File: src/rtl/fir_mac_sequencer_if.sv
// Bundle between the FIR sample source / coefficient SRAM / MAC and the tap sequencer.
// master: environment side (drives samples and SRAM read data).
// slave: sequencer side (drives SRAM address/select and the MAC tap stream).
interface fir_mac_sequencer_if #(
  parameter int COEFF_W = 16,
  parameter int DATA_W  = 3,
  parameter int ADDR_W  = 4
);
  logic               iEnSample;
  logic [DATA_W-1:0]  iFirIn;
  logic               oCsn;
  logic [ADDR_W-1:0]  oRdAddr;
  logic [COEFF_W-1:0] iRdDt;
  logic [COEFF_W-1:0] oCoeff;
  logic [DATA_W-1:0]  oFIRin;
  logic [ADDR_W-1:0]  oInSel;
  logic               oEnDelay;
  logic               oBusy;
  logic               oValid;
  logic               oOverrun;

  modport master (
    output iEnSample, iFirIn, iRdDt,
    input  oCsn, oRdAddr, oCoeff, oFIRin, oInSel, oEnDelay, oBusy, oValid, oOverrun
  );

  modport slave (
    input  iEnSample, iFirIn, iRdDt,
    output oCsn, oRdAddr, oCoeff, oFIRin, oInSel, oEnDelay, oBusy, oValid, oOverrun
  );
endinterface

File: src/rtl/fir_mac_sequencer.sv
// Purpose: FIR tap sequencer; shifts the sample delay line, walks the coefficient SRAM, feeds the MAC.
// Latency: sample strobe at T0 -> SRAM address 0 at T1 -> tap 0 at T2 -> oValid at T2+TAPS-1+MAC_LAT.
// Backpressure: none; a sample arriving while busy is dropped and flags sticky oOverrun.
// Optional: define SEQ_PENDING_BUF_EN to hold one early sample and chain it without an IDLE cycle.
module fir_mac_sequencer #(
  parameter int TAPS    = 10,
  parameter int COEFF_W = 16,
  parameter int DATA_W  = 3,
  parameter int ADDR_W  = 4,
  parameter int MAC_LAT = 2
) (
  input  logic               iClk_12M,
  input  logic               iRst,
  fir_mac_sequencer_if.slave bus
);

  typedef enum logic [1:0] {IDLE, READ, DRAIN, FLUSH} state_t;

  localparam int                 FLUSH_W    = (MAC_LAT > 1) ? $clog2(MAC_LAT) : 1;
  localparam logic [ADDR_W-1:0]  LAST_TAP   = ADDR_W'(TAPS - 1);
  localparam logic [FLUSH_W-1:0] LAST_FLUSH = FLUSH_W'(MAC_LAT - 1);

  state_t              state;
  logic [ADDR_W-1:0]   tapCnt;
  logic [FLUSH_W-1:0]  flushCnt;
  logic [DATA_W-1:0]   dLine [TAPS];

  logic                csn;
  logic [ADDR_W-1:0]   rdAddr;
  logic [DATA_W-1:0]   firOut;
  logic [ADDR_W-1:0]   inSel;
  logic                enDelay;
  logic                busy;
  logic                valid;
  logic                overrun;

  logic                lastFlush;
  logic                doShift;
  logic [DATA_W-1:0]   shiftDat;

`ifdef SEQ_PENDING_BUF_EN
  logic                pendFull;
  logic [DATA_W-1:0]   pendDat;
`endif

  assign lastFlush = (state == FLUSH) && (flushCnt == LAST_FLUSH);

  // Pick whether a sample enters the delay line this cycle, and which one.
  always_comb begin
    doShift  = 1'b0;
    shiftDat = bus.iFirIn;
    if ((state == IDLE) && bus.iEnSample) begin
      doShift = 1'b1;
    end
`ifdef SEQ_PENDING_BUF_EN
    // Chaining straight from FLUSH: a buffered sample wins over a fresh one.
    if (lastFlush && pendFull) begin
      doShift  = 1'b1;
      shiftDat = pendDat;
    end else if (lastFlush && bus.iEnSample) begin
      doShift = 1'b1;
    end
`endif
  end

  // Sequencer FSM, delay line and all registered MAC/SRAM-facing outputs.
  always_ff @(posedge iClk_12M or posedge iRst) begin
    if (iRst) begin
      state    <= IDLE;
      tapCnt   <= '0;
      flushCnt <= '0;
      for (int k = 0; k < TAPS; k++) dLine[k] <= '0;
      csn      <= 1'b1;
      rdAddr   <= '0;
      firOut   <= '0;
      inSel    <= '0;
      enDelay  <= 1'b0;
      busy     <= 1'b0;
      valid    <= 1'b0;
      overrun  <= 1'b0;
    end else begin
      if (doShift) begin
        dLine[0] <= shiftDat;
        for (int k = 1; k < TAPS; k++) dLine[k] <= dLine[k-1];
      end

      case (state)
        IDLE: begin
          if (doShift) begin
            state  <= READ;
            tapCnt <= '0;
            csn    <= 1'b0;
            rdAddr <= '0;
            busy   <= 1'b1;
          end
        end
        READ: begin
          // Tap k is presented one cycle after its address, lining up with iRdDt.
          firOut  <= dLine[tapCnt];
          inSel   <= tapCnt;
          enDelay <= (tapCnt == '0);
          if (tapCnt == LAST_TAP) begin
            csn   <= 1'b1;
            state <= DRAIN;
          end else begin
            tapCnt <= tapCnt + 1'b1;
            rdAddr <= tapCnt + 1'b1;
          end
        end
        DRAIN: begin
          enDelay  <= 1'b0;
          flushCnt <= '0;
          valid    <= (MAC_LAT == 1);
          state    <= FLUSH;
        end
        FLUSH: begin
          if (lastFlush) begin
            valid <= 1'b0;
            if (doShift) begin
              state  <= READ;
              tapCnt <= '0;
              csn    <= 1'b0;
              rdAddr <= '0;
            end else begin
              state <= IDLE;
              busy  <= 1'b0;
            end
          end else begin
            flushCnt <= flushCnt + 1'b1;
            valid    <= ((flushCnt + 1'b1) == LAST_FLUSH);
          end
        end
        default: state <= IDLE;
      endcase

`ifdef SEQ_PENDING_BUF_EN
      if (bus.iEnSample && (state != IDLE) && pendFull) overrun <= 1'b1;
`else
      if (bus.iEnSample && (state != IDLE)) overrun <= 1'b1;
`endif
    end
  end

`ifdef SEQ_PENDING_BUF_EN
  // One-entry holding slot for a sample that arrives mid-sequence.
  always_ff @(posedge iClk_12M or posedge iRst) begin
    if (iRst) begin
      pendFull <= 1'b0;
      pendDat  <= '0;
    end else if (lastFlush && pendFull) begin
      pendFull <= 1'b0;
    end else if (bus.iEnSample && (state != IDLE) && !pendFull && !lastFlush) begin
      pendFull <= 1'b1;
      pendDat  <= bus.iFirIn;
    end
  end
`endif

  assign bus.oCsn     = csn;
  assign bus.oRdAddr  = rdAddr;
  assign bus.oCoeff   = bus.iRdDt;
  assign bus.oFIRin   = firOut;
  assign bus.oInSel   = inSel;
  assign bus.oEnDelay = enDelay;
  assign bus.oBusy    = busy;
  assign bus.oValid   = valid;
  assign bus.oOverrun = overrun;

endmodule

File: src/flat_wrapper.sv
// flat-port wrapper written by rule: the top's interface ports become plain ports
module fir_mac_sequencer_flat 
#(
  parameter int TAPS    = 10,
  parameter int COEFF_W = 16,
  parameter int DATA_W  = 3,
  parameter int ADDR_W  = 4,
  parameter int MAC_LAT = 2
)
  (iClk_12M, iRst, bus_iEnSample, bus_iFirIn, bus_iRdDt, bus_oCsn, bus_oRdAddr, bus_oCoeff, bus_oFIRin, bus_oInSel, bus_oEnDelay, bus_oBusy, bus_oValid, bus_oOverrun);
  fir_mac_sequencer_if #(.COEFF_W(COEFF_W), .DATA_W(DATA_W), .ADDR_W(ADDR_W)) bus_i ();
  input  logic iClk_12M;
  input  logic iRst;
  input wire logic [$bits(bus_i.iEnSample)-1:0] bus_iEnSample;
  input wire logic [$bits(bus_i.iFirIn)-1:0] bus_iFirIn;
  input wire logic [$bits(bus_i.iRdDt)-1:0] bus_iRdDt;
  output wire logic [$bits(bus_i.oCsn)-1:0] bus_oCsn;
  output wire logic [$bits(bus_i.oRdAddr)-1:0] bus_oRdAddr;
  output wire logic [$bits(bus_i.oCoeff)-1:0] bus_oCoeff;
  output wire logic [$bits(bus_i.oFIRin)-1:0] bus_oFIRin;
  output wire logic [$bits(bus_i.oInSel)-1:0] bus_oInSel;
  output wire logic [$bits(bus_i.oEnDelay)-1:0] bus_oEnDelay;
  output wire logic [$bits(bus_i.oBusy)-1:0] bus_oBusy;
  output wire logic [$bits(bus_i.oValid)-1:0] bus_oValid;
  output wire logic [$bits(bus_i.oOverrun)-1:0] bus_oOverrun;
  assign bus_i.iEnSample = bus_iEnSample;
  assign bus_i.iFirIn = bus_iFirIn;
  assign bus_i.iRdDt = bus_iRdDt;
  assign bus_oCsn = bus_i.oCsn;
  assign bus_oRdAddr = bus_i.oRdAddr;
  assign bus_oCoeff = bus_i.oCoeff;
  assign bus_oFIRin = bus_i.oFIRin;
  assign bus_oInSel = bus_i.oInSel;
  assign bus_oEnDelay = bus_i.oEnDelay;
  assign bus_oBusy = bus_i.oBusy;
  assign bus_oValid = bus_i.oValid;
  assign bus_oOverrun = bus_i.oOverrun;
  fir_mac_sequencer #(.TAPS(TAPS), .COEFF_W(COEFF_W), .DATA_W(DATA_W), .ADDR_W(ADDR_W), .MAC_LAT(MAC_LAT)) u_core (.iClk_12M(iClk_12M), .iRst(iRst), .bus(bus_i));
endmodule
File: config.mk
export PLATFORM = ihp-sg13g2
export DESIGN_NAME = fir_mac_sequencer_flat
export DESIGN_NICKNAME = d
export VERILOG_FILES = /design/src/rtl/fir_mac_sequencer_if.sv /design/src/rtl/fir_mac_sequencer.sv /design/src/flat_wrapper.sv
export SDC_FILE = /design/constraint.sdc
export NUM_CORES = 1
export LEC_CHECK = 0
export BUFFER_PORTS_ARGS = -buffer_cell sg13g2_buf_2
export CORE_ASPECT_RATIO = 0.7
export CORE_UTILIZATION = 59
export DETAILED_ROUTE_END_ITERATION = 12
export PLACE_DENSITY = 0.94
export SLEW_MARGIN = 20
export SYNTH_ARGS = -nofsm -noshare
export SYNTH_HDL_FRONTEND = slang
export SYNTH_SLANG_ARGS = --single-unit
File: constraint.sdc
create_clock -name iClk_12M -period 3.1 [get_ports iClk_12M]
set_clock_uncertainty 0.2 [all_clocks]
set_input_delay 0.31 -clock iClk_12M [delete_from_list [all_inputs] [get_ports iClk_12M]]
set_output_delay 0.31 -clock iClk_12M [all_outputs]
set_load 0.02 [all_outputs]
==> impl_metrics.csv, run 1 <==
group,metric,value,unit
run_status,status,"finished clean",
place,place_congestion,0.476,
drt,wire_per_inst,26.1,um
floorplanning,pin_count,54,
cts,cts_setup_buffers,0,
synth,netlist-cell-type-count,26,
cts,root_buffer,"buf_4",
critical_path,max_stage_delay,0.25,ns
critical_path,critPathKind,"reg2reg",
critical_path,cp_data_required_time,3.01,ns
pwr,p_sw,0.573,mW
global_routing,overflow,0,
cts,cts_resized,0,
synth,synthTopCellsByArea,"dfrbpq_1 56%, mux2_1 21%, o21ai_1 3.0%, buf_1 2.7%, nor2_1 2.5%",
synth,synth_flop_cell,"dfrbpq_1",
global_routing,grt_pass1_wl,10.2,mm
floorplanning,die_h,106,um
drt,drtIter0Drc,94,
timing,drv_fanout,0,
timing,report.final.slew_viol_count,0,
synth,synth.avg_cell_area,21.1,sq um
min_path,hold_depth,2,
drt,drc,0,
min_path,hold_class,"in2reg",
cts,worstSkewPairLatency,0.23,ns
timing,slew_headroom,0.901,
pwr,peakVddDrop,0.00849,V
critical_path,worst-path-max-fanout,8,
cts,cts_tree,"done",
pwr,pwr-share-comb,0.304,
synth,synth_commonest_cells,"49 x dfrbpq_1, 49 x mux2_1, 16 x buf_1, 15 x nor2_1, 14 x o21ai_1",
drt,drt.antenna.violating_nets,0,
floorplanning,num_rows,18,
floorplanning,core_area,6920,sq um
global_routing,grt_max_degree,9,
finish,num_antenna_cells,0,
synth,ys_seq_elements,49,
critical_path,start_kind,"flop",
place,dp_cells,216,
drt,vias_per_cell,6.26,
synth,yosysTopAreaCellShare,0.558,
floorplanning,dieArea,14600,sq um
timing,setup_viol,0,
global_routing,grt_pass1_vias,1563,
pwr,total_leakage_power,177,nW
critical_path,arrival,1.37,ns
pwr,internal-power,1.64,mW
synth,syn_inst,204,
cts,cts.sinks,49,
pwr,power_frac_seq,0.583,
global_routing,grt_antenna_before_repair,0,
cts,postCtsHoldBufs,0,
critical_path,crit_top_cell,"buf_1",
drt,num_vias,1453,
synth,synth_fp_nets,226,
drt,drt-total-wl,6.05,mm
place,io_buffers,21,
drt,dr.pass1.iters,4,
synth,yosysWarnings,1,
floorplanning,tapCellCount,0,
synth,synth.cell_area,4300,sq um
synth,yosysTopAreaCell,"dfrbpq_1",
place,dp_hpwl,4.58,mm
pwr,swShare,0.259,
finish,finalNonFillerCells,232,
finish,nNetsFinal,249,
cts,clk_path_buf_depth,2,
timing,finalCriticalPeriod,1.46,ns
timing,worstMarginPinSlew,0.248,ns
pwr,clkPwrFrac,0.113,
finish,syn_to_final_growth,3.84,%
timing,rsz0062_at_grt,"false",
timing,hold_ws,0.0690,ns
finish,final_util,0.645,
global_routing,grt_usage,0.0634,
floorplanning,start_util,0.622,
cts,cts_max_level,3,
timing,fmax,687,MHz
critical_path,slowest_stage,"buf_1",
floorplanning,floorplan.die.width,137,um
cts,cts.clk_slew.worst_paths,0.05,ns
cts,cts_buffers,9,
critical_path,end_kind,"flop",
timing,fin_crit_sh,0.469,
timing,hold_viol_final,0,
finish,drive_gt1_frac,0.142,
pwr,power_density,495,nW/um^2
critical_path,r2r_cells,5,
flow_run,drv_cap,0,
timing,tns,0,ns
critical_path,path_cells,"buf_1, nor2b_2, nand2_1, buf_1, mux2_1",
synth,yosysSeqAreaShare,0.558,
==> stage by stage <==
stage | total power [mW] | setup WS [ns] | area, sq um
final | 2.21 | 1.64 | 4470
after CTS | 2.23 | 1.66 | 4470
after detailed placement | 1.97 | 1.60 | 4300
after global routing | 2.34 | 1.55 | 4470
after floorplan | 1.86 | 1.53 | 4300
after global placement | 1.94 | 1.66 | 4300
==> kinds of logic after synthesis <==
| kind of cell | synth area share |
|---|---|
| AOI/OAI and AO/OA | 0.0598 |
| buffers and inverters | 0.0847 |
| DFF | 0.558 |
| muxes | 0.207 |
| and+or+nand+nor | 0.0911 |
==> cells in the final DEF, fill, tap and decap left out, drive strengths merged <==
master / count
nor4: 1
a21oi: 8
nand3: 1
or4: 3
nor3: 1
mux2: 49
nand2: 10
nand2b: 6
inv: 14
buf: 48
o21ai: 14
nor2: 15
nor2b: 3
nand4: 1
and2: 3
dfrbpq: 49
a21o: 2
or2: 1
a22oi: 3
==> registers in the layout, indices dropped and copies added (netlist names) <==
name,count
u_core.dLine,30
u_core.bus.oInSel,4
u_core.tapCnt,4
u_core.bus.oFIRin,3
u_core.state,2
u_core.bus.oBusy,1
u_core.bus.oCsn,1
u_core.bus.oEnDelay,1
u_core.bus.oOverrun,1
u_core.bus.oValid,1
u_core.flushCnt,1
==> worst paths after layout <==
kind | from | to | slack (ns)
setup / recovery | u_core.state[0]$_DFFE_PP0P_ | u_core.dLine[1]$_DFFE_PP0P_ | 1.64
hold / removal | bus_iFirIn[2] | u_core.dLine[29]$_DFFE_PP0P_ | 0.07
setup reg to reg | u_core.state[0]$_DFFE_PP0P_ | u_core.dLine[1]$_DFFE_PP0P_ | 1.64
hold reg to reg | u_core.bus.oOverrun$_DFFE_PP0P_ | u_core.bus.oOverrun$_DFFE_PP0P_ | 0.09
max in group asynchronous | iRst | u_core.tapCnt[2]$_DFFE_PP0P_ | 1.94
min in group asynchronous | iRst | u_core.dLine[18]$_DFFE_PP0P_ | 0.22
==> final cells by class <==
cell class	instances	area, sq um
Inverter	7	39.9
Clock buffer	9	131
Timing Repair Buffer	39	321
Sequential cell	49	2400
Fill cell	345	2450
Multi-Input combinational cell	121	1540
Clock inverter	7	38.1
==> per-layer routing <==
| layer | share of wire | track usage | routed length [um] |
|---|---|---|---|
| Metal2 | 0.51 | 0.163 | 3110 |
| Metal5 | 0 | 0 | 0 |
| Metal3 | 0.46 | 0.0996 | 2780 |
| Metal4 | 0.027 | 0.00101 | 162 |
==> critical path, delay by kind of cell (launching register included) <==
family,cells,cell delay [ns]
buffers and inverters,2,0.41
and+or+nand+nor,2,0.33
muxes,1,0.19
DFF,1,0.21
==> power groups by stage <==
stage	clock network, mW	registers, mW	logic [mW]
5_1_grt	0.282	1.32	0.738
2_1_floorplan	0	1.31	0.550
3_3_place_gp	0	1.29	0.649
6_report	0.249	1.29	0.674
3_5_place_dp	0	1.30	0.672
4_1_cts	0.258	1.29	0.678
(Power assumes the default switching activity.)
==> run 2, diff against run 1 <==
--- a/config.mk
+++ b/config.mk
@@ -7,9 +7,9 @@
 export LEC_CHECK = 0
 export BUFFER_PORTS_ARGS = -buffer_cell sg13g2_buf_2
 export CORE_ASPECT_RATIO = 0.7
-export CORE_UTILIZATION = 59
+export CORE_UTILIZATION = 49
 export DETAILED_ROUTE_END_ITERATION = 12
-export PLACE_DENSITY = 0.94
+export PLACE_DENSITY = 0.84
 export SLEW_MARGIN = 20
 export SYNTH_ARGS = -nofsm -noshare
 export SYNTH_HDL_FRONTEND = slang
==> constraint.sdc (replaced) <==
create_clock -name iClk_12M -period 1.3 [get_ports iClk_12M]
set_clock_uncertainty 0.2 [all_clocks]
set_input_delay 0.13 -clock iClk_12M [delete_from_list [all_inputs] [get_ports iClk_12M]]
set_output_delay 0.13 -clock iClk_12M [all_outputs]
set_load 0.02 [all_outputs]
==> run 2 against run 1 <==
  * Global-route usage fell by 0.71 points
  * Worst setup slack worse by 1.6 ns
  * Count of clock-buffer cells in the layout is the same
  * Worst hold slack worse by 0.0090 ns
  * Critical path type is now reg2out
==> impl_metrics.csv, run 2 (same netlist as run 1, synthesis figures left out) <==
group,metric,value,unit
global_routing,grt_max_degree,9,
pwr,p_sw,1.36,mW
finish,final_cell_mix,"49 x mux2_1, 48 x dfrbpq_1, 28 x buf_2",
finish,syn_to_final_growth,8.90,%
timing,report.final.slew_viol_count,0,
timing,fin_crit_sh,0.949,
min_path,hold_class,"in2out",
run_status,status,"finished clean",
drt,drtIter0Drc,104,
critical_path,r2r_cells,5,
min_path,hold_depth,0,
pwr,power_density,1140,nW/um^2
cts,root_buffer,"buf_4",
pwr,clkPwrFrac,0.112,
global_routing,grt_antenna_before_repair,0,
finish,layout_commonest_cell,"mux2_1",
cts,cts_tree,"done",
critical_path,reg2reg_slack,0.11,ns
finish,nNetsFinal,265,
finish,drive_gt1_frac,0.177,
critical_path,r2r_start,"u_core.tapCnt[0]$_DFFE_PP0P_",
timing,rsz0062_at_grt,"false",
drt,num_vias,1534,
place,io_buffers,21,
drt,vias_per_cell,6.19,
timing,hold_viol_final,0,
pwr,peakVddDrop,0.00842,V
critical_path,r2r_end,"u_core.bus.oFIRin[2]$_DFFE_PP0P_",
global_routing,grt_usage,0.0563,
pwr,internal-power,3.97,mW
global_routing,grt_pass1_vias,1612,
floorplanning,core_area,8420,sq um
finish,num_antenna_cells,0,
cts,cts_max_level,3,
drt,drt-total-wl,6.36,mm
timing,drv_fanout,0,
timing,worst_slack,0.0662,ns
timing,fmax,810,MHz
critical_path,worst-path-max-fanout,7,
drt,wire_per_inst,25.7,um
finish,regMostFlops,"u_core.dLine",
critical_path,start_kind,"flop",
cts,cts_buffers,9,
cts,cts.clk_slew.worst_paths,0.05,ns
flow_run,drv_cap,0,
critical_path,end_kind,"primary output",
drt,drc,0,
drt,wl_metal2,2.97,mm
place,post-place-ws,0.120,ns
critical_path,cp_data_required_time,0.97,ns
min_path,worstHoldStart,"bus_iRdDt[11]",
cts,worstSkewPairLatency,0.24,ns
global_routing,overflow,0,
floorplanning,start_util,0.511,
floorplanning,floorplan.die.width,147,um
drt,dr_wl_metal3,3.24,mm
place,place_congestion,0.459,
critical_path,arrival,0.90,ns
floorplanning,num_rows,20,
cts,clk_path_buf_depth,2,
floorplanning,tapCellCount,0,
critical_path,critPathKind,"reg2out",
pwr,total_leakage_power,259,nW
floorplanning,dieArea,16700,sq um
timing,worstMarginPinSlew,0.219,ns
drt,drt.antenna.violating_nets,0,
pwr,power_frac_seq,0.583,
pwr,power.total,5.32,mW
timing,tns,0,ns
timing,finalCriticalPeriod,1.23,ns
timing,slew_headroom,0.913,
pwr,pwr-share-comb,0.305,
drt,route.metal4.wl,152,um
floorplanning,pin_count,54,
pwr,swShare,0.255,
place,dp_hpwl,4.64,mm
drt,dr.pass1.iters,4,
global_routing,grt_pass1_wl,10.2,mm
min_path,min_to,"bus_oCoeff[11]",
floorplanning,die_h,113,um
cts,cts.sinks,49,
timing,setup_viol,0,
finish,largest_register_ffs,30,
-- run 2: stage by stage --
step,hold slack [ns],std cells,util,instance area (sq um)
final,0.0600,248,0.557,4690
after global routing,0.0601,248,0.557,4690
after CTS,0.0464,248,0.556,4680
after detailed placement,0.0601,225,0.523,4400
after global placement,0.0601,225,0.523,4400
after floorplan,0.0385,204,-,4310
-- run 2: final cells by class --
| type | count | area (sq um) |
|---|---|---|
| Clock buffer | 9 | 131 |
| Sequential cell | 49 | 2400 |
| Timing Repair Buffer | 55 | 535 |
| Inverter | 7 | 41.7 |
| Fill cell | 461 | 3730 |
| Clock inverter | 7 | 38.1 |
| Multi-Input combinational cell | 121 | 1540 |
-- run 2: worst max path at each step --
stage / to / slack, ns / from
global route: bus_oRdAddr[0] / 0.01 / u_core.tapCnt[0]$_DFFE_PP0P_
CTS: bus_oRdAddr[0] / 0.07 / u_core.tapCnt[0]$_DFFE_PP0P_
detailed placement: u_core.dLine[3]$_DFFE_PP0P_ / 0.12 / bus_iEnSample
floorplan: u_core.bus.oFIRin[0]$_DFFE_PP0P_ / 0.13 / u_core.tapCnt[0]$_DFFE_PP0P_
finish: bus_oRdAddr[0] / 0.07 / u_core.tapCnt[0]$_DFFE_PP0P_
global placement: u_core.dLine[1]$_DFFE_PP0P_ / 0.09 / bus_iEnSample
-- run 2: layer usage --
metal   global-route usage  vias up  share of wire
Metal1                   -      809              -
Metal2               0.132      696           0.47
Metal3              0.0976       29           0.51
Metal4                   0        0          0.024
Metal5                   0        -              0
-- run 2: critical path: stages (launching register included) --
cell and delay (ns):
dfrbpq_1 0.20, buf_1 0.13, buf_1 0.19, buf_2 0.15
-- run 2: repair_timing --
item | in CTS | in global routing
setup buffers | 0 | 0
hold buffers | 7 | 0
endpoints found under the hold margin | 11 | 0
endpoints found under the setup margin | 0 | 3
gates resized for setup | 0 | 3
-- run 2: power by group through the flow --
stage / Sequential (mW) / Combinational, mW / Clock [mW]
after CTS: 3.11 / 1.63 / 0.611
after global placement: 3.12 / 1.56 / 0
after detailed placement: 3.13 / 1.59 / 0
final: 3.10 / 1.62 / 0.597
after floorplan: 3.13 / 1.31 / 0
after global routing: 3.17 / 1.79 / 0.666
